This run uses the IHP SG13G2 PDK with a modified .lib file. The gates' delay, capacitance and power values were changed, so the results differ from those of the original IHP SG13G2. The other PDK files (.lef, .gds, wire RC) are unchanged.

### src/rtl/alu_arbiter.sv
// Round-robin arbiter sharing one 32-bit ALU between two valid/ready requesters.
// Optional grant statistics are enabled by defining ALU_ARB_STATS_EN.

module alu_arbiter_alu #(
  parameter int WIDTH = 32
) (
  input  logic [WIDTH-1:0] a,
  input  logic [WIDTH-1:0] b,
  input  logic [2:0]       alu_control,
  output logic [WIDTH-1:0] result,
  output logic             zero
);

  // Combinational ALU; unused control codes yield zero
  always_comb begin
    result = {WIDTH{1'b0}};
    case (alu_control)
      3'b000:  result = a + b;
      3'b001:  result = a - b;
      3'b010:  result = a & b;
      3'b011:  result = a | b;
      3'b101:  result = {{(WIDTH-1){1'b0}}, (a < b)};
      default: result = {WIDTH{1'b0}};
    endcase
  end

  assign zero = (result == {WIDTH{1'b0}});

endmodule

module alu_arbiter #(
  parameter int WIDTH = 32,
  parameter int CNT_W = 16
) (
  input  logic             clk,
  input  logic             reset,
  input  logic             ReqValid0,
  output logic             ReqReady0,
  input  logic [WIDTH-1:0] A0,
  input  logic [WIDTH-1:0] B0,
  input  logic [2:0]       Ctrl0,
  input  logic             ReqValid1,
  output logic             ReqReady1,
  input  logic [WIDTH-1:0] A1,
  input  logic [WIDTH-1:0] B1,
  input  logic [2:0]       Ctrl1,
  output logic             RespValid,
  input  logic             RespReady,
  output logic [WIDTH-1:0] RespResult,
  output logic             RespZero,
  output logic             RespId,
  output logic [CNT_W-1:0] GrantCnt0,
  output logic [CNT_W-1:0] GrantCnt1
);

  typedef enum logic [1:0] {
    IDLE = 2'd0,
    EXEC = 2'd1,
    RESP = 2'd2
  } state_t;

  state_t           state_r;
  state_t           state_next_s;
  logic             grant0_s;
  logic             grant1_s;
  logic             last_r;
  logic [WIDTH-1:0] op_a_r;
  logic [WIDTH-1:0] op_b_r;
  logic [2:0]       op_ctrl_r;
  logic             op_id_r;
  logic [WIDTH-1:0] alu_result_s;
  logic             alu_zero_s;

  alu_arbiter_alu #(.WIDTH(WIDTH)) u_alu (
    .a           (op_a_r),
    .b           (op_b_r),
    .alu_control (op_ctrl_r),
    .result      (alu_result_s),
    .zero        (alu_zero_s)
  );

  // State register
  always_ff @(posedge clk or posedge reset) begin
    if (reset) state_r <= IDLE;
    else       state_r <= state_next_s;
  end

  // Next-state and grant selection; on contention the requester not granted last wins
  always_comb begin
    state_next_s = state_r;
    grant0_s     = 1'b0;
    grant1_s     = 1'b0;
    case (state_r)
      IDLE: begin
        if (ReqValid0 && ReqValid1) begin
          grant0_s = last_r;
          grant1_s = ~last_r;
        end else begin
          grant0_s = ReqValid0;
          grant1_s = ReqValid1;
        end
        if (ReqValid0 || ReqValid1) state_next_s = EXEC;
        else                        state_next_s = IDLE;
      end
      EXEC: state_next_s = RESP;
      RESP: begin
        if (RespReady) state_next_s = IDLE;
        else           state_next_s = RESP;
      end
      default: state_next_s = IDLE;
    endcase
  end

  assign ReqReady0 = grant0_s;
  assign ReqReady1 = grant1_s;

  // Operand capture, round-robin pointer and response slot
  always_ff @(posedge clk or posedge reset) begin
    if (reset) begin
      op_a_r     <= {WIDTH{1'b0}};
      op_b_r     <= {WIDTH{1'b0}};
      op_ctrl_r  <= 3'b000;
      op_id_r    <= 1'b0;
      last_r     <= 1'b1;
      RespValid  <= 1'b0;
      RespResult <= {WIDTH{1'b0}};
      RespZero   <= 1'b0;
      RespId     <= 1'b0;
    end else begin
      case (state_r)
        IDLE: begin
          if (grant0_s || grant1_s) begin
            op_a_r    <= grant1_s ? A1 : A0;
            op_b_r    <= grant1_s ? B1 : B0;
            op_ctrl_r <= grant1_s ? Ctrl1 : Ctrl0;
            op_id_r   <= grant1_s;
            last_r    <= grant1_s;
          end
        end
        EXEC: begin
          RespResult <= alu_result_s;
          RespZero   <= alu_zero_s;
          RespId     <= op_id_r;
          RespValid  <= 1'b1;
        end
        RESP: begin
          if (RespReady) RespValid <= 1'b0;
        end
        default: RespValid <= 1'b0;
      endcase
    end
  end

`ifdef ALU_ARB_STATS_EN
  logic [CNT_W-1:0] cnt0_r;
  logic [CNT_W-1:0] cnt1_r;

  // Saturating per-requester grant counters
  always_ff @(posedge clk or posedge reset) begin
    if (reset) begin
      cnt0_r <= {CNT_W{1'b0}};
      cnt1_r <= {CNT_W{1'b0}};
    end else begin
      if (grant0_s && (cnt0_r != {CNT_W{1'b1}})) cnt0_r <= cnt0_r + {{(CNT_W-1){1'b0}}, 1'b1};
      if (grant1_s && (cnt1_r != {CNT_W{1'b1}})) cnt1_r <= cnt1_r + {{(CNT_W-1){1'b0}}, 1'b1};
    end
  end

  assign GrantCnt0 = cnt0_r;
  assign GrantCnt1 = cnt1_r;
`else
  assign GrantCnt0 = {CNT_W{1'b0}};
  assign GrantCnt1 = {CNT_W{1'b0}};
`endif

endmodule

### config.mk
export PLATFORM = ihp-sg13g2
export DESIGN_NAME = alu_arbiter
export DESIGN_NICKNAME = d
export VERILOG_FILES = /design/src/rtl/alu_arbiter.sv
export SDC_FILE = /design/constraint.sdc
export NUM_CORES = 1
export LEC_CHECK = 0
export BUFFER_PORTS_ARGS = -buffer_cell sg13g2_buf_2
export CAP_MARGIN = 20
export CORE_MARGIN = 35
export CORE_UTILIZATION = 63
export DETAILED_ROUTE_END_ITERATION = 6
export LIB_FILES = /design/modified/sg13g2_stdcell_typ_1p20V_25C.lib
export PLACE_DENSITY = 0.89
export SYNTH_ARGS = -nofsm -noshare
export SYNTH_HDL_FRONTEND = slang
export SYNTH_HIERARCHICAL = 1
export SYNTH_SLANG_ARGS = --single-unit
### constraint.sdc
create_clock -name clk -period 5.15 [get_ports clk]
set_input_delay 1.03 -clock clk [delete_from_list [all_inputs] [get_ports clk]]
set_output_delay 1.03 -clock clk [all_outputs]
set_load 0.01 [all_outputs]
### ihp-sg13g2_excerpts/config.mk
# Excerpt of ihp-sg13g2/config.mk
# A value set with ?= is a default, which the design's own settings replace.
export DONT_USE_CELLS += \
sg13g2_lgcp_1 \
sg13g2_sighold \
sg13g2_slgcp_1 \
sg13g2_dfrbp_2
export IO_PLACER_V ?= Metal2
export IO_PLACER_H ?= Metal3
export MIN_ROUTING_LAYER    ?= Metal2
export MAX_ROUTING_LAYER    ?= Metal5
### ihp-sg13g2_excerpts/tech.lef
# Excerpt of ihp-sg13g2/lef/sg13g2_tech.lef
LAYER Metal2
  TYPE ROUTING ;
  DIRECTION VERTICAL ;
  PITCH 0.48 ;
  WIDTH 0.20 ;
END Metal2
LAYER Metal3
  TYPE ROUTING ;
  DIRECTION HORIZONTAL ;
  PITCH 0.42 ;
  WIDTH 0.20 ;
END Metal3
LAYER Metal4
  TYPE ROUTING ;
  DIRECTION VERTICAL ;
  PITCH 0.48 ;
  WIDTH 0.20 ;
END Metal4
LAYER Metal5
  TYPE ROUTING ;
  DIRECTION HORIZONTAL ;
  PITCH 0.42 ;
  WIDTH 0.20 ;
END Metal5
# Excerpt of ihp-sg13g2/lef/sg13g2_stdcell.lef
SITE CoreSite
  CLASS CORE ;
  SIZE 0.48 BY 3.78 ;
END CoreSite
### ihp-sg13g2_excerpts/setRC.tcl
# Excerpt of ihp-sg13g2/setRC.tcl
# Resistance in kohm and capacitance in pF, per um of wire. Final timing uses extracted values instead.
set_layer_rc -layer Metal2 -resistance 2.53519E-03 -capacitance 1.69121E-04
set_layer_rc -layer Metal3 -resistance 1.54329E-03 -capacitance 1.82832E-04
set_layer_rc -layer Metal4 -resistance 6.31424E-04 -capacitance 1.66454E-04
set_layer_rc -layer Metal5 -resistance 6.84051E-04 -capacitance 8.57431E-05
set_wire_rc -signal -resistance 2.07259E-03 -capacitance 1.73072E-04
set_wire_rc -clock -resistance 2.48603E-03 -capacitance 1.44812E-04
### ihp-sg13g2_excerpts/modified/cells.lib
/* Modified .lib (not the original IHP SG13G2 values) */
/* Excerpt of the modified library that the flow read. Cells: for some kinds of gate, the type with
   the most instances after synthesis of the first run. It also covers part of the worst setup path
   after synthesis of the first run. Delay tables are given for some arcs of that path, cut to the
   rows and columns near its slews and loads. Of an arc's conditions, only those that set its delay
   on the path are kept. Further tables are examples, with their first few index points only.
   Everything else is left out. */
/* /design/modified/sg13g2_stdcell_typ_1p20V_25C.lib (modified) */
library (sg13g2_stdcell_typ_1p20V_25C) {
  delay_model : table_lookup;
  capacitive_load_unit (1,pf);
  leakage_power_unit : "1pW";
  time_unit : "1ns";
  voltage_unit : "1V";
  nom_voltage : 1.2;
  power_lut_template (POWER_7x7ds1) {
    variable_1 : input_transition_time;
    variable_2 : total_output_net_capacitance;
  }
  lu_table_template (TIMING_DELAY_7x7ds1) {
    variable_1 : input_net_transition;
    variable_2 : total_output_net_capacitance;
  }
  power_lut_template (passive_POWER_7x1ds1) {
    variable_1 : input_transition_time;
  }
  cell (sg13g2_a21o_1) {
    area : 12.7008;
    pin (X) {
      direction : "output";
      function : "((A1*A2)+B1)";
      max_capacitance : 0.3;
      timing () {
        related_pin : "B1";
        timing_sense : positive_unate;
        timing_type : combinational;
        when : "(A1 * !A2)";
        cell_fall (TIMING_DELAY_7x7ds1) {
          index_1 ("0.0186, 0.0966");
          index_2 ("0.001, 0.0234");
          values ( \
            "0.078422, 0.134635", \
            "0.106619, 0.163155" \
          );
        }
      }
    }
    pin (A1) {
      direction : "input";
      capacitance : 0.00252735;
    }
    pin (A2) {
      direction : "input";
      capacitance : 0.00261083;
    }
    pin (B1) {
      direction : "input";
      capacitance : 0.00244742;
    }
  }
  cell (sg13g2_a21oi_1) {
    area : 9.072;
    cell_leakage_power : 52.6594;
    pin (Y) {
      direction : "output";
      function : "!((A1*A2)+B1)";
      max_capacitance : 0.3;
      internal_power () {
        related_pin : "B1";
        rise_power (POWER_7x7ds1) {
          index_1 ("0.0186, 0.0966, 0.174");
          index_2 ("0.001, 0.0234, 0.039");
          values ( \
            "0.00277802, 0.0033323, 0.00328117", \
            "0.00270439, 0.00302401, 0.00308351", \
            "0.00289515, 0.00292918, 0.00300289" \
          );
        }
      }
    }
    pin (A1) {
      direction : "input";
      capacitance : 0.00280295;
    }
    pin (A2) {
      direction : "input";
      capacitance : 0.00283603;
    }
    pin (B1) {
      direction : "input";
      capacitance : 0.00267681;
    }
  }
  cell (sg13g2_and2_1) {
    area : 9.072;
    cell_leakage_power : 79.8138;
    pin (X) {
      direction : "output";
      function : "(A*B)";
      max_capacitance : 0.3;
    }
    pin (A) {
      direction : "input";
      capacitance : 0.00244086;
    }
    pin (B) {
      direction : "input";
      capacitance : 0.00243468;
    }
  }
  cell (sg13g2_and4_1) {
    area : 14.5152;
    pin (X) {
      direction : "output";
      function : "(A*B*C*D)";
      max_capacitance : 0.3;
      timing () {
        related_pin : "D";
        timing_sense : positive_unate;
        timing_type : combinational;
        cell_rise (TIMING_DELAY_7x7ds1) {
          index_1 ("0.0186, 0.0966, 0.174");
          index_2 ("0.001, 0.0234");
          values ( \
            "0.141066, 0.22474", \
            "0.169295, 0.253356", \
            "0.190028, 0.275146" \
          );
        }
      }
    }
    pin (A) {
      direction : "input";
      capacitance : 0.00227498;
    }
    pin (B) {
      direction : "input";
      capacitance : 0.00239596;
    }
    pin (C) {
      direction : "input";
      capacitance : 0.00239154;
    }
    pin (D) {
      direction : "input";
      capacitance : 0.00239918;
    }
  }
  cell (sg13g2_buf_1) {
    area : 7.2576;
    cell_leakage_power : 83.8409;
    pin (X) {
      direction : "output";
      function : "A";
      max_capacitance : 0.3;
      timing () {
        related_pin : "A";
        timing_sense : positive_unate;
        timing_type : combinational;
        cell_fall (TIMING_DELAY_7x7ds1) {
          index_1 ("0.0186, 0.0966");
          index_2 ("0.001, 0.0234, 0.039");
          values ( \
            "0.060603, 0.124075, 0.16419", \
            "0.0983035, 0.163456, 0.203648" \
          );
        }
      }
    }
    pin (A) {
      direction : "input";
      capacitance : 0.00196915;
    }
  }
  cell (sg13g2_dfrbpq_1) {
    area : 48.9888;
    cell_leakage_power : 255.258;
    pin (Q) {
      direction : "output";
      function : "IQ";
      max_capacitance : 0.3;
      timing () {
        related_pin : "CLK";
        timing_sense : non_unate;
        timing_type : rising_edge;
        cell_fall (TIMING_DELAY_7x7ds1) {
          index_1 ("0.0186, 0.0966");
          index_2 ("0.001, 0.0234, 0.039");
          values ( \
            "0.186685, 0.253033, 0.294915", \
            "0.232192, 0.298692, 0.34074" \
          );
        }
      }
    }
    pin (CLK) {
      direction : "input";
      capacitance : 0.00218805;
      internal_power () {
        rise_power (passive_POWER_7x1ds1) {
          index_1 ("0.0186, 0.0966, 0.174");
          values ( \
            "0.0149132, 0.0143917, 0.0144273" \
          );
        }
      }
    }
    pin (D) {
      direction : "input";
      capacitance : 0.0011215;
    }
    pin (RESET_B) {
      direction : "input";
      capacitance : 0.00401846;
    }
    ff (IQ,IQN) {
      clear : "RESET_B'";
      clocked_on : "CLK";
      next_state : "D";
    }
  }
  cell (sg13g2_inv_1) {
    area : 5.4432;
    cell_leakage_power : 44.7323;
    pin (Y) {
      direction : "output";
      function : "!(A)";
      max_capacitance : 0.3;
      timing () {
        related_pin : "A";
        timing_sense : negative_unate;
        timing_type : combinational;
        cell_rise (TIMING_DELAY_7x7ds1) {
          index_1 ("0.0186, 0.0966");
          index_2 ("0.001, 0.0234");
          values ( \
            "0.0281736, 0.116309", \
            "0.0545718, 0.174509" \
          );
        }
      }
    }
    pin (A) {
      direction : "input";
      capacitance : 0.0031542;
    }
  }
  cell (sg13g2_mux2_1) {
    area : 18.144;
    cell_leakage_power : 118.243;
    pin (X) {
      direction : "output";
      function : "(!S*A0)+(S*A1)";
      max_capacitance : 0.3;
      timing () {
        related_pin : "A1";
        timing_sense : positive_unate;
        timing_type : combinational;
        cell_rise (TIMING_DELAY_7x7ds1) {
          index_1 ("0.0186, 0.0966, 0.174");
          index_2 ("0.001, 0.0234, 0.039");
          values ( \
            "0.0665795, 0.132464, 0.171739", \
            "0.096192, 0.163549, 0.202964", \
            "0.116047, 0.185677, 0.225216" \
          );
        }
      }
    }
    pin (A0) {
      direction : "input";
      capacitance : 0.00322544;
    }
    pin (A1) {
      direction : "input";
      capacitance : 0.00334615;
    }
    pin (S) {
      direction : "input";
      capacitance : 0.00585836;
    }
  }
  cell (sg13g2_nand2_1) {
    area : 7.2576;
    cell_leakage_power : 47.1224;
    pin (Y) {
      direction : "output";
      function : "!(A*B)";
      max_capacitance : 0.3;
    }
    pin (A) {
      direction : "input";
      capacitance : 0.00291479;
    }
    pin (B) {
      direction : "input";
      capacitance : 0.0030079;
    }
  }
  cell (sg13g2_nand4_1) {
    area : 10.8864;
    pin (Y) {
      direction : "output";
      function : "!(A*B*C*D)";
      max_capacitance : 0.3;
      timing () {
        related_pin : "C";
        timing_sense : negative_unate;
        timing_type : combinational;
        cell_fall (TIMING_DELAY_7x7ds1) {
          index_1 ("0.0186, 0.0966, 0.174");
          index_2 ("0.001, 0.0234");
          values ( \
            "0.0665193, 0.215976", \
            "0.0880656, 0.241166", \
            "0.103121, 0.263063" \
          );
        }
      }
    }
    pin (A) {
      direction : "input";
      capacitance : 0.00289974;
    }
    pin (B) {
      direction : "input";
      capacitance : 0.00304044;
    }
    pin (C) {
      direction : "input";
      capacitance : 0.00305936;
    }
    pin (D) {
      direction : "input";
      capacitance : 0.00302933;
    }
  }
  cell (sg13g2_nor2_1) {
    area : 7.2576;
    cell_leakage_power : 55.5587;
    pin (Y) {
      direction : "output";
      function : "!(A+B)";
      max_capacitance : 0.3;
      timing () {
        related_pin : "B";
        timing_sense : negative_unate;
        timing_type : combinational;
        cell_rise (TIMING_DELAY_7x7ds1) {
          index_1 ("0.0186, 0.0966, 0.174");
          index_2 ("0.001, 0.0234");
          values ( \
            "0.0556466, 0.263578", \
            "0.0915597, 0.319005", \
            "0.110958, 0.371225" \
          );
        }
      }
    }
    pin (A) {
      direction : "input";
      capacitance : 0.00255417;
    }
    pin (B) {
      direction : "input";
      capacitance : 0.00245201;
    }
  }
  cell (sg13g2_o21ai_1) {
    area : 9.072;
    cell_leakage_power : 121.574;
    pin (Y) {
      direction : "output";
      function : "!((A1+A2)*B1)";
      max_capacitance : 0.3;
      timing () {
        related_pin : "A2";
        timing_sense : negative_unate;
        timing_type : combinational;
        cell_fall (TIMING_DELAY_7x7ds1) {
          index_1 ("0.0966, 0.174, 0.3294");
          index_2 ("0.001, 0.0234");
          values ( \
            "0.0788327, 0.212614", \
            "0.0948418, 0.249042", \
            "0.11378, 0.307703" \
          );
        }
      }
      internal_power () {
        related_pin : "B1";
        rise_power (POWER_7x7ds1) {
          index_1 ("0.0186, 0.0966");
          index_2 ("0.001, 0.0234, 0.039");
          values ( \
            "0.00205411, 0.00267701, 0.00266777", \
            "0.00186809, 0.00239073, 0.002438" \
          );
        }
      }
    }
    pin (A1) {
      direction : "input";
      capacitance : 0.00343898;
    }
    pin (A2) {
      direction : "input";
      capacitance : 0.00340741;
    }
    pin (B1) {
      direction : "input";
      capacitance : 0.00327382;
    }
  }
  cell (sg13g2_or2_1) {
    area : 9.072;
    cell_leakage_power : 68.937;
    pin (X) {
      direction : "output";
      function : "(A+B)";
      max_capacitance : 0.3;
    }
    pin (A) {
      direction : "input";
      capacitance : 0.00192563;
    }
    pin (B) {
      direction : "input";
      capacitance : 0.00179175;
    }
  }
  cell (sg13g2_or4_1) {
    area : 14.5152;
    pin (X) {
      direction : "output";
      function : "(A+B+C+D)";
      max_capacitance : 0.3;
      timing () {
        related_pin : "C";
        timing_sense : positive_unate;
        timing_type : combinational;
        cell_fall (TIMING_DELAY_7x7ds1) {
          index_1 ("0.0186, 0.0966");
          index_2 ("0.001, 0.0234, 0.039");
          values ( \
            "0.142965, 0.217474, 0.253418", \
            "0.165004, 0.240063, 0.27586" \
          );
        }
      }
    }
    pin (A) {
      direction : "input";
      capacitance : 0.00201852;
    }
    pin (B) {
      direction : "input";
      capacitance : 0.00194778;
    }
    pin (C) {
      direction : "input";
      capacitance : 0.00192222;
    }
    pin (D) {
      direction : "input";
      capacitance : 0.00185819;
    }
  }
  cell (sg13g2_tielo) {
    area : 7.2576;
    cell_leakage_power : 43.386;
    pin (L_LO) {
      direction : "output";
      function : "0";
    }
  }
  cell (sg13g2_xnor2_1) {
    area : 14.5152;
    cell_leakage_power : 167.5;
    pin (Y) {
      direction : "output";
      function : "!(A^B)";
      max_capacitance : 0.3;
      timing () {
        related_pin : "B";
        timing_sense : positive_unate;
        timing_type : combinational;
        when : "A";
        cell_fall (TIMING_DELAY_7x7ds1) {
          index_1 ("0.0186, 0.0966");
          index_2 ("0.001, 0.0234");
          values ( \
            "0.102874, 0.233362", \
            "0.14866, 0.282598" \
          );
        }
      }
    }
    pin (A) {
      direction : "input";
      capacitance : 0.00460987;
    }
    pin (B) {
      direction : "input";
      capacitance : 0.00417241;
    }
  }
}
(results with the modified .lib)
* The excerpt's cells in the synthesized netlist of the first run
** Cells by type
- o21ai_1 :: count 176, area of all instances 1596.7 µm²
- inv_1 :: count 127, area of all instances 691.3 µm²
- nand2_1 :: count 123, area of all instances 892.7 µm²
- nor2_1 :: count 111, area of all instances 805.6 µm²
- dfrbpq_1 :: count 106, area of all instances 5192.8 µm²
- a21oi_1 :: count 103, area of all instances 934.4 µm²
- buf_1 :: count 97, area of all instances 704.0 µm²
- mux2_1 :: count 38, area of all instances 689.5 µm²
- a21o_1 :: count 37, area of all instances 469.9 µm²
- xnor2_1 :: count 28, area of all instances 406.4 µm²
- and2_1 :: count 16, area of all instances 145.2 µm²
- or2_1 :: count 12, area of all instances 108.9 µm²
- or4_1 :: count 10, area of all instances 145.2 µm²
- nand4_1 :: count 7, area of all instances 76.2 µm²
- and4_1 :: count 6, area of all instances 87.1 µm²
- tielo :: count 1, area of all instances 7.3 µm²
- types not in the excerpt (22) :: count 399, area of all instances 4688.6 µm²
- total :: count 1397, area of all instances 17641.6 µm²

* Slew, load and delay along the worst setup path after synthesis of the first run
OpenSTA, ideal clock, no wires.
** Launch
- Kind :: register to register
- Clock arrival at the launching flip-flop :: 0.0000 ns
** Arcs
- dfrbpq_1 :: arc CLK to Q, transitions rise to fall, input slew 0.0000 ns, fanout 2, output load 0.0104 pF, cell delay 0.2037 ns
- buf_8 :: arc A to X, transitions fall to fall, input slew 0.0502 ns, fanout 8, output load 0.0236 pF, cell delay 0.0990 ns
- xnor2_1 :: arc B to Y, transitions fall to fall, input slew 0.0293 ns, fanout 2, output load 0.0080 pF, cell delay 0.1500 ns
- nor4_2 :: arc A to Y, transitions fall to rise, input slew 0.0995 ns, fanout 2, output load 0.0049 pF, cell delay 0.2523 ns
- and4_1 :: arc C to X, transitions rise to rise, input slew 0.1686 ns, fanout 2, output load 0.0057 pF, cell delay 0.2037 ns
- a221oi_1 :: arc B1 to Y, transitions rise to fall, input slew 0.0511 ns, fanout 1, output load 0.0019 pF, cell delay 0.0548 ns
- buf_1 :: arc A to X, transitions fall to fall, input slew 0.0652 ns, fanout 6, output load 0.0176 pF, cell delay 0.1310 ns
- nor2_1 :: arc B to Y, transitions fall to rise, input slew 0.0731 ns, fanout 3, output load 0.0115 pF, cell delay 0.1845 ns
- o21ai_1 :: arc A2 to Y, transitions rise to fall, input slew 0.1861 ns, fanout 1, output load 0.0046 pF, cell delay 0.1215 ns
- xnor2_1 :: arc A to Y, transitions fall to rise, input slew 0.0730 ns, fanout 1, output load 0.0036 pF, cell delay 0.1277 ns
- o21ai_1 :: arc A2 to Y, transitions rise to fall, input slew 0.1054 ns, fanout 1, output load 0.0024 pF, cell delay 0.0891 ns
- a21o_1 :: arc B1 to X, transitions fall to fall, input slew 0.0548 ns, fanout 2, output load 0.0053 pF, cell delay 0.1023 ns
- or4_1 :: arc A to X, transitions fall to fall, input slew 0.0301 ns, fanout 1, output load 0.0019 pF, cell delay 0.1665 ns
- or4_1 :: arc C to X, transitions fall to fall, input slew 0.0332 ns, fanout 1, output load 0.0018 pF, cell delay 0.1497 ns
- or4_1 :: arc D to X, transitions fall to fall, input slew 0.0329 ns, fanout 1, output load 0.0023 pF, cell delay 0.1294 ns
- nor4_1 :: arc D to Y, transitions fall to rise, input slew 0.0343 ns, fanout 1, output load 0.0019 pF, cell delay 0.1372 ns
- nor2b_1 :: arc B_N to Y, transitions rise to rise, input slew 0.1562 ns, fanout 1, output load 0.0024 pF, cell delay 0.2050 ns
- and4_1 :: arc D to X, transitions rise to rise, input slew 0.0787 ns, fanout 1, output load 0.0032 pF, cell delay 0.1710 ns
- nand4_1 :: arc C to Y, transitions rise to fall, input slew 0.0453 ns, fanout 1, output load 0.0047 pF, cell delay 0.0991 ns
- nor4_2 :: arc C to Y, transitions fall to rise, input slew 0.0837 ns, fanout 1, output load 0.0034 pF, cell delay 0.1974 ns
- mux2_1 :: arc A1 to X, transitions rise to rise, input slew 0.1510 ns, fanout 1, output load 0.0011 pF, cell delay 0.1105 ns
** At the end point
- Arrival time :: 3.0854 ns
- Required time :: 5.0069 ns
- Setup slack :: 1.9215 ns

(results with the modified .lib)
==> flow_summary.json, run 1 <==
{
  "dp_cells": 1579,
  "clock_skew_ns": 0.00600,
  "worstSetupStartpointType": "flip-flop",
  "die_x_um": 237,
  "wl_metal3_um": 23800,
  "first_pass_iters": 5,
  "layout_common_cells": "buf_2, o21ai_1, buf_1, inv_1, nand2_1",
  "finalHoldViolations": 0,
  "wl_metal4_um": 3790,
  "maxSlewHeadroom_pct": 80.4,
  "antennaDiodeCount": 0,
  "drive_gt1_share_pct": 13.7,
  "synth_top_area_cell": "dfrbpq_1",
  "ys_seq_area_share_pct": 29.4,
  "status": "finished with violations",
  "clk_pin_slew_ns": 0.03,
  "cp_top_family": "simple AND/OR/NAND/NOR gates",
  "ctsRootBufferMaster": "buf_8",
  "routabilityCongestion": 0.606,
  "crit_chain": "buf_1, buf_1, and2_1, nor2_1, nor3_2, nor3_1, a221oi_1, a21oi_2, a21oi_1, nor3_1, o21ai_1, o21ai_1, a22oi_1, nand3b_1, nor4_1, nor2b_1, and4_1, nand4_1, nor4_2, mux2_1",
  "postCtsSetupRepairBufs": 0,
  "dr.first_iter.drc_count": 972,
  "rr_startpoint": "op_a_r[5]$_DFFE_PP0P_",
  "grt_pass1_wl_um": 71100,
  "fin_ws_ns": 0.898,
  "synth_warnings": 4,
  "synth_cell_types": 38,
  "holdBufCountCts": 0,
  "worstHoldStart": "op_id_r$_DFFE_PP0P_",
  "grt_usage_pct": 11.0,
  "crit_slowest_cell": "a221oi_1",
  "irDropWorstVdd_mv": 12.5,
  "port_buffers": 175,
  "nNetsFinal": 1737,
  "wl_metal2_um": 20000,
  "num_rows": 43,
  "cts_resized": 0,
  "rrSetupSlack_ns": 0.90,
  "dp_slack_ns": 1.13,
  "timing.setup.tns_ns": 0,
  "worstMarginPinSlew_ns": 0.492,
  "drc_errors": 0,
  "floorplan.initialDensity_pct": 65.0,
  "drv_fanout": 1,
  "gr-total-overflow": 0,
  "hp-class": "flip-flop to flip-flop",
  "die_h_um": 237,
  "nFillCells": 1302,
  "dp_hpwl_um": 39200,
  "crit_fanout": 8,
  "dieArea_sq_um": 56300,
  "violations": "max-fanout violations",
  "grt_pass1_vias": 10381,
  "path_buf_inv": 2,
  "insertion_delay_ns": 0.33,
  "fin_cells": 1602,
  "cts.path.max_buffers": 2,
  "crit_path_end_kind": "flip-flop",
  "num_tap_cells": 0,
  "routed_wl_um": 47900,
  "required_ns": 5.34,
  "core_sq_um": 27200,
  "setup_violations": 0,
  "wl_per_cell_um": 29.9,
  "timing.final.crit_share_pct": 82.6,
  "leakage_nw": 418,
  "vias": 10908,
  "yosys.area.top_type_share_pct": 29.4,
  "numCtsBuffers": 17,
  "area_growth_pct": 11.1,
  "crit_arrival_ns": 4.44,
  "cts_tree": "done",
  "crit_type": "flip-flop to flip-flop",
  "worst-r2r-cell-count": 20,
  "pwr_density_cell_nw_per_um2": 372,
  "layout_commonest_cell": "buf_2",
  "max_freq_mhz": 235,
  "synth_ff_type": "dfrbpq_1",
  "routed.top_layer": "Metal5",
  "synthTopCellsByArea": "dfrbpq_1, o21ai_1, a22oi_1",
  "ant_nets": 0,
  "hold_end": "op_id_r$_DFFE_PP0P_",
  "multi_input_area_sq_um": 10100,
  "grt_max_degree": 17,
  "vias_per_cell": 6.81,
  "maxCapViolCount": 0,
  "ys_ff_latch": 106,
  "antenna_found_initial": 0,
  "syn_area_sq_um": 17600,
  "cts_htree_levels": 4,
  "seqCellArea_sq_um": 5190,
  "worstHoldPathCells": 1,
  "synthesis.instances": 1397,
  "boundaryPins": 208,
  "cts.sinks": 106,
  "period_needed_ns": 4.25,
  "rsz0062_at_grt": "false",
  "maxSlewViolCount": 0,
  "syn_avg_cell_area_sq_um": 12.6,
  "slowest_delay_ns": 0.38,
  "rr_endpoint": "RespZero$_DFFE_PP0P_"
}
[synthesized netlist by cell type, types with 3 or more instances]
cell type	n
a21o_1	37
a21oi_1	103
a221oi_1	41
a22oi_1	92
and2_1	16
and3_1	7
and4_1	6
buf_1	97
buf_2	29
buf_4	18
buf_8	16
dfrbpq_1	106
inv_1	127
mux2_1	38
nand2_1	123
nand2b_1	31
nand3_1	35
nand3b_1	5
nand4_1	7
nor2_1	111
nor2_2	4
nor2b_1	23
nor2b_2	3
nor3_1	45
nor3_2	4
nor4_1	9
nor4_2	6
o21ai_1	176
or2_1	12
or3_1	11
or4_1	10
xnor2_1	28
xor2_1	14
[sequential cells by signal (all words and copies together) (netlist names), 2 cells and up]
| register | cells |
|---|---|
| state_r | 2 |
| op_a_r | 32 |
| op_b_r | 32 |
| op_ctrl_r | 3 |
| RespResult | 32 |
[where the power goes]
group / internal [mW] / switching (mW) / total (mW)
registers: 2.19 / 0.256 / 2.45
clock network: 0.688 / 0.220 / 0.909
logic: 1.77 / 2.17 / 3.94
total: 4.65 / 2.64 / 7.29
[per-stage QoR]
step / util, % / total power [mW] / hold slack [ns] / area (sq um)
after CTS: 72.2 / 7.19 / 0.345 / 19600
after floorplan: - / 5.61 / 0.318 / 17900
after global placement: 69.2 / 6.12 / 0.331 / 18800
after detailed placement: 69.2 / 6.24 / 0.333 / 18800
after global routing: 72.2 / 7.68 / 0.355 / 19600
final: 72.2 / 7.29 / 0.345 / 19600
[worst register-to-register path, stage by stage (launching register included)]
cell	delay, ns
dfrbpq_1	0.25
buf_1	0.22
buf_1	0.23
and2_1	0.16
nor2_1	0.14
nor3_2	0.30
nor3_1	0.16
a221oi_1	0.38
a21oi_2	0.19
a21oi_1	0.15
nor3_1	0.12
o21ai_1	0.23
o21ai_1	0.17
a22oi_1	0.09
nand3b_1	0.15
nor4_1	0.28
nor2b_1	0.24
and4_1	0.19
nand4_1	0.11
nor4_2	0.21
mux2_1	0.12
[layout make-up]
class / instances / share of cell area, %
multi-input combinational: 999 / 51.4
sequential: 106 / 26.5
timing repair buffer: 312 / 13.2
clock buffer: 23 / 4.10
inverter: 130 / 3.69
tie: 32 / 1.18
[worst max path at each step]
| stage | to | from | depth (start not counted) | slack [ns] |
|---|---|---|---|---|
| final | RespZero$_DFFE_PP0P_ | op_a_r[5]$_DFFE_PP0P_ | 20 | 0.90 |
| after detailed placement | RespZero$_DFFE_PP0P_ | op_b_r[2]$_DFFE_PP0P_ | 19 | 1.13 |
| after CTS | RespZero$_DFFE_PP0P_ | op_a_r[5]$_DFFE_PP0P_ | 20 | 1.03 |
| after global routing | RespZero$_DFFE_PP0P_ | op_b_r[2]$_DFFE_PP0P_ | 19 | 0.58 |
| after floorplan | RespId$_DFFE_PP0P_ | reset | 1 | 1.83 |
| after global placement | RespZero$_DFFE_PP0P_ | op_b_r[2]$_DFFE_PP0P_ | 19 | 1.29 |
[metal layers]
layer   vias to the layer above  track usage (%)
Metal2                     4908             24.0
Metal3                      714             19.9
Metal4                       27            0.505
Metal1                     5259                -
Metal5                        -           0.0498
[logic make-up after synthesis]
logic type / count (synthesis) / synth area share [%]
compound gates: 451 / 26.2
xor+xnor: 42 / 3.46
buf+inv: 291 / 13.5
mux: 38 / 3.91
simple gates: 468 / 23.5
flops: 106 / 29.4
other cells: 1 / 0.0411
No activity file was read; power rests on OpenSTA's default activity.
==> inputs of run 2 (changes only) <==
--- a/config.mk
+++ b/config.mk
@@ -8,10 +8,10 @@
 export BUFFER_PORTS_ARGS = -buffer_cell sg13g2_buf_2
 export CAP_MARGIN = 20
 export CORE_MARGIN = 35
-export CORE_UTILIZATION = 63
+export CORE_UTILIZATION = 53
 export DETAILED_ROUTE_END_ITERATION = 6
 export LIB_FILES = /design/modified/sg13g2_stdcell_typ_1p20V_25C.lib
-export PLACE_DENSITY = 0.89
+export PLACE_DENSITY = 0.8
 export SYNTH_ARGS = -nofsm -noshare
 export SYNTH_HDL_FRONTEND = slang
 export SYNTH_HIERARCHICAL = 1
==> constraint.sdc (replaced) <==
create_clock -name clk -period 3.65 [get_ports clk]
set_input_delay 0.73 -clock clk [delete_from_list [all_inputs] [get_ports clk]]
set_output_delay 0.73 -clock clk [all_outputs]
set_load 0.01 [all_outputs]
(results with the modified .lib)
==> run 2 against run 1 <==
Compared with the run above:
- the run still ends with max-fanout violations unresolved
- critical path type unchanged
- hold slack worse by 0.0010 ns
- register-to-register slack worse by 0.85 ns
- routed wire length increased by 1.1%
- first-iteration DRC count shrank 4.2%
- highest routed layer unchanged
- clock-buffer cell count unchanged
- setup slack got worse by 0.85 ns
- utilization decreased by 10 points
==> flow_summary.json, run 2 (synthesized netlist as in run 1, its figures left out) <==
{
  "rr_startpoint": "op_b_r[10]$_DFFE_PP0P_",
  "internal_power_mw": 6.76,
  "pwr-share-seq_pct": 33.3,
  "swShare_pct": 35.8,
  "worstMarginPinSlew_ns": 0.866,
  "cts.sinks": 106,
  "die_x_um": 252,
  "slowest_delay_ns": 0.31,
  "routabilityCongestion": 0.588,
  "dieArea_sq_um": 63700,
  "pwr_density_cell_nw_per_um2": 525,
  "worst-r2r-cell-count": 20,
  "clkPwrFrac_pct": 12.1,
  "routed_wl_um": 48400,
  "worstSetupStartpointType": "flip-flop",
  "p_sw_mw": 3.77,
  "port_buffers": 175,
  "num_tap_cells": 0,
  "clk_pin_slew_ns": 0.04,
  "grt_max_degree": 17,
  "cts_htree_levels": 4,
  "antennaDiodeCount": 0,
  "worstHoldStart": "op_id_r$_DFFE_PP0P_",
  "crit_chain": "nor2_2, nor4_2, and3_1, a221oi_1, buf_1, nor2_1, buf_1, nand2_1, a221oi_1, nor3_1, a221oi_1, o21ai_1, and2_1, or4_1, nor4_2, nor2b_1, and4_1, nand4_1, nor4_2, mux2_1",
  "dp_slack_ns": -0.0200,
  "crit_type": "flip-flop to flip-flop",
  "hp-class": "flip-flop to flip-flop",
  "holdWs_ns": 0.344,
  "floorplan.initialDensity_pct": 54.5,
  "cts_tree": "done",
  "rsz0062_at_grt": "true",
  "hold_end": "op_id_r$_DFFE_PP0P_",
  "num_rows": 47,
  "rrSetupSlack_ns": 0.05,
  "max_freq_mhz": 278,
  "fin_ws_ns": 0.0516,
  "drive_gt1_share_pct": 14.8,
  "timing.final.crit_share_pct": 98.6,
  "period_needed_ns": 3.60,
  "dr.first_iter.drc_count": 931,
  "wl_metal2_um": 20900,
  "drc_errors": 0,
  "die_h_um": 252,
  "layout_commonest_cell": "buf_2",
  "cp_top_family": "simple AND/OR/NAND/NOR gates",
  "maxCapViolCount": 0,
  "ctsRootBufferMaster": "buf_8",
  "numCtsBuffers": 17,
  "boundaryPins": 208,
  "first_pass_iters": 5,
  "area_growth_pct": 13.5,
  "grt_pass1_vias": 10373,
  "crit_arrival_ns": 3.80,
  "stdcell_area_sq_um": 20000,
  "gr-total-overflow": 0,
  "path_buf_inv": 2,
  "antenna_found_initial": 0,
  "crit_fanout": 6,
  "layout_common_cells": "buf_2, buf_1, o21ai_1, inv_1, nand2_1",
  "maxSlewViolCount": 0,
  "placed_area_sq_um": 19000,
  "finalHoldViolations": 0,
  "clock_skew_ns": 0.00827,
  "insertion_delay_ns": 0.34,
  "combPwrFrac_pct": 54.6,
  "rr_endpoint": "RespZero$_DFFE_PP0P_",
  "ant_nets": 0,
  "worstHoldPathCells": 1,
  "leakage_nw": 633,
  "setup_violations": 0,
  "irDropWorstVdd_mv": 20.4,
  "vias_per_cell": 6.61,
  "wl_per_cell_um": 29.4,
  "maxSlewHeadroom_pct": 65.4,
  "crit_path_end_kind": "flip-flop",
  "grt_pass1_wl_um": 71600,
  "vias": 10887,
  "violations": "max-fanout violations",
  "crit_slowest_cell": "dfrbpq_1",
  "required_ns": 3.85,
  "total_power_mw": 10.5,
  "drv_fanout": 1,
  "nNetsFinal": 1782,
  "core_sq_um": 32400,
  "wl_metal4_um": 2720,
  "grt_usage_pct": 9.61,
  "dp_hpwl_um": 40300,
  "reg_top3": "RespResult x32, op_a_r x32, op_b_r x32",
  "status": "finished with violations",
  "cts.path.max_buffers": 2,
  "wl_metal3_um": 24500
}
## run 2: cell count changes in the layout (fill, tap and decap cells not counted), sizes merged
cell / previous run / this run
buf: 335 / 380
## run 2: routing by layer
layer   share of wire [%]  track usage (%)  up-vias
Metal1                  -                -     5357
Metal2                 43             20.8     4984
Metal3                 51             17.6      516
Metal4                5.6            0.238       30
Metal5               0.62           0.0852        -
## run 2: worst max path at each step
stage,startpoint,to,slack (ns),cells past startpoint
after global routing,op_b_r[10]$_DFFE_PP0P_,RespZero$_DFFE_PP0P_,-0.15,19
after CTS,op_a_r[9]$_DFFE_PP0P_,RespZero$_DFFE_PP0P_,0.01,19
final,op_b_r[10]$_DFFE_PP0P_,RespZero$_DFFE_PP0P_,0.05,20
after floorplan,op_a_r[7]$_DFFE_PP0P_,RespZero$_DFFE_PP0P_,0.42,20
after detailed placement,op_b_r[10]$_DFFE_PP0P_,RespZero$_DFFE_PP0P_,-0.02,18
after global placement,op_b_r[10]$_DFFE_PP0P_,RespZero$_DFFE_PP0P_,0.07,18
## run 2: cell type report
cell class	instances	area, sq um
fill	1778	12400
multi-input combinational	999	10100
sequential	106	5200
timing repair buffer	357	2920
clock buffer	23	804
inverter	130	726
tie	32	232
## run 2: power by group through the flow
| stage | Clock, mW | Sequential [mW] | Combinational [mW] |
|---|---|---|---|
| after floorplan | 0 | 3.29 | 4.63 |
| after global placement | 0 | 3.49 | 5.35 |
| after detailed placement | 0 | 3.51 | 5.46 |
| after CTS | 1.29 | 3.49 | 5.51 |
| after global routing | 1.34 | 3.57 | 6.23 |
| final | 1.27 | 3.51 | 5.75 |
## run 2: metrics by stage
stage / instances / util (%) / TNS (ns)
2_1_floorplan: 1428 / - / 0
3_3_place_gp: 1610 / 58.7 / 0
3_5_place_dp: 1610 / 58.7 / -0.0200
4_1_cts: 1636 / 61.3 / 0
5_1_grt: 1647 / 61.8 / -0.154
6_report: 1647 / 61.8 / 0
## run 2: what timing repair did
item	CTS	global route
endpoints found under the hold margin	0	0
gates resized for setup	0	22
hold buffers	0	0
setup buffers	3	11
pin swaps	2	13
setup endpoints to repair	1	2
==> inputs of run 3 (changes only) <==
--- a/config.mk
+++ b/config.mk
@@ -11,7 +11,7 @@
 export CORE_UTILIZATION = 53
 export DETAILED_ROUTE_END_ITERATION = 6
 export LIB_FILES = /design/modified/sg13g2_stdcell_typ_1p20V_25C.lib
-export PLACE_DENSITY = 0.8
+export PLACE_DENSITY = 0.85
 export SYNTH_ARGS = -nofsm -noshare
 export SYNTH_HDL_FRONTEND = slang
 export SYNTH_HIERARCHICAL = 1
(results with the modified .lib)
==> run 3 against run 2 <==
Compared with the run above:
- the run still ends with max-fanout violations unresolved
- hold slack lost 0.0011 ns
- non-clock buffer count grew 13
- total power grew 2.3%
- fmax grew 1.1%
- critical path type unchanged
- largest power group unchanged
==> flow_summary.json, run 3 (synthesized netlist as in run 1, its figures left out) <==
{
  "status": "finished with violations",
  "violations": "max-fanout violations",
  "required_ns": 3.84,
  "first_pass_iters": 5,
  "numCtsBuffers": 17,
  "maxSlewViolCount": 0,
  "maxCapViolCount": 0,
  "rsz0062_at_grt": "true",
  "grt_pass1_vias": 10327,
  "cts.path.max_buffers": 2,
  "clock_skew_ns": 0.0109,
  "die_h_um": 252,
  "timing.final.crit_share_pct": 97.5,
  "crit_arrival_ns": 3.75,
  "routabilityCongestion": 0.585,
  "crit_chain": "nor2b_2, a21o_1, nor2b_2, nor3_2, a221oi_1, buf_2, a21oi_2, buf_1, buf_1, mux2_1, a21oi_1, a21o_1, or4_1, or4_1, or4_1, nor4_2, nor2b_2, and4_1, nand4_1, nor4_2, mux2_1",
  "floorplan.initialDensity_pct": 54.5,
  "cts_tree": "done",
  "dieArea_sq_um": 63700,
  "core_sq_um": 32400,
  "num_tap_cells": 0,
  "num_rows": 47,
  "area_growth_pct": 14.9,
  "path_buf_inv": 3,
  "gr-total-overflow": 0,
  "vias_per_cell": 6.69,
  "leakage_nw": 632,
  "maxSlewHeadroom_pct": 79.5,
  "crit_type": "flip-flop to flip-flop",
  "dr.first_iter.drc_count": 899,
  "cts_htree_levels": 4,
  "boundaryPins": 208,
  "dp_hpwl_um": 40100,
  "crit_path_end_kind": "flip-flop",
  "grt_pass1_wl_um": 71600,
  "reg_top3": "RespResult x32, op_a_r x32, op_b_r x32",
  "pwr_density_cell_nw_per_um2": 531,
  "antennaDiodeCount": 0,
  "worstMarginPinSlew_ns": 0.514,
  "port_buffers": 175,
  "drc_errors": 0,
  "insertion_delay_ns": 0.34,
  "antenna_found_initial": 0,
  "cts.sinks": 106,
  "worstSetupStartpointType": "flip-flop",
  "setup_violations": 0,
  "hp-class": "flip-flop to flip-flop",
  "cp_top_family": "simple AND/OR/NAND/NOR gates",
  "die_x_um": 252,
  "slowest_delay_ns": 0.27,
  "crit_slowest_cell": "nor2b_2",
  "wl_per_cell_um": 29.5,
  "drv_fanout": 1,
  "routed_wl_um": 48900,
  "nNetsFinal": 1795,
  "grt_usage_pct": 9.57,
  "max_freq_mhz": 281,
  "layout_commonest_cell": "buf_2",
  "post-route-util_pct": 62.6,
  "drive_gt1_share_pct": 17.1,
  "ctsRootBufferMaster": "buf_8",
  "clk_pin_slew_ns": 0.03,
  "holdBufCountCts": 0,
  "grt_max_degree": 17,
  "total_power_mw": 10.8,
  "finalHoldViolations": 0,
  "crit_fanout": 4,
  "irDropWorstVdd_mv": 14.0,
  "vias": 11099,
  "layout_common_cells": "buf_2, buf_1, o21ai_1, inv_1, nand2_1",
  "ant_nets": 0,
  "period_needed_ns": 3.56
}
-- run 3: cell types whose count changed in the layout (fill, tap and decap cells not counted), moves of 3 or more --
cell	before	now
buf_2	185	195
nor2_1	105	99
nor3_2	6	12
nor2_2	10	16
dfrbpq_1	101	93
dfrbpq_2	5	13
nor2b_2	3	6
nor3_1	43	37
nor2b_1	23	20
-- run 3: repair_timing --
item / CTS / global route
setup buffers: 0 / 45
endpoints found under the setup margin: 0 / 4
resized for setup: 0 / 61
-- run 3: per-stage QoR --
step	cells	setup slack, ns	setup TNS, ns	hold WS [ns]	cell area [sq um]
4_1_cts	1617	0.00776	0	0.344	19700
3_5_place_dp	1594	0.0304	0	0.332	18900
2_1_floorplan	1428	0.421	0	0.318	17900
3_3_place_gp	1594	0.128	0	0.331	18900
6_report	1660	0.0912	0	0.343	20300
5_1_grt	1660	-0.130	-0.130	0.358	20300
-- run 3: per-layer routing --
layer | GRT usage, % | routed length [um]
Metal3 | 17.3 | 24400
Metal4 | 0.264 | 3820
Metal2 | 21.0 | 20600
Metal5 | 0.0426 | 126
-- run 3: worst paths after layout --
path / slack, ns / end / start / cells after the start
min in group asynchronous: 0.88 / RespResult[24]$_DFFE_PP0P_ / reset / 2
min reg2reg: 0.34 / op_id_r$_DFFE_PP0P_ / op_id_r$_DFFE_PP0P_ / 1
max in group asynchronous: 1.98 / op_a_r[2]$_DFFE_PP0P_ / reset / 5
max: 0.09 / RespZero$_DFFE_PP0P_ / op_a_r[10]$_DFFE_PP0P_ / 21
min: 0.34 / op_id_r$_DFFE_PP0P_ / op_id_r$_DFFE_PP0P_ / 1
max reg2reg: 0.09 / RespZero$_DFFE_PP0P_ / op_a_r[10]$_DFFE_PP0P_ / 21
-- run 3: worst register-to-register path, stage delays in order, from the launching register on --
cell and delay (ns):
dfrbpq_2 0.24, nor2b_2 0.27, a21o_1 0.15, nor2b_2 0.24
nor3_2 0.12, a221oi_1 0.18, buf_2 0.15, a21oi_2 0.07
buf_1 0.10, buf_1 0.08, mux2_1 0.12, a21oi_1 0.04
a21o_1 0.14, or4_1 0.18, or4_1 0.16, or4_1 0.19
nor4_2 0.19, nor2b_2 0.23, and4_1 0.17, nand4_1 0.09
nor4_2 0.17, mux2_1 0.12
-- run 3: layout make-up --
| type | instances | area (sq um) |
|---|---|---|
| timing repair buffer | 370 | 3070 |
| tie | 32 | 232 |
| inverter | 130 | 729 |
| clock buffer | 23 | 804 |
| multi-input combinational | 999 | 10200 |
| fill | 1723 | 12100 |
| sequential | 106 | 5220 |
-- run 3: power breakdown --
part | internal (mW) | total [mW] | switching [mW]
registers | 3.11 | 3.51 | 0.405
logic | 2.84 | 5.97 | 3.14
clock network | 0.971 | 1.28 | 0.311
total | 6.92 | 10.8 | 3.85
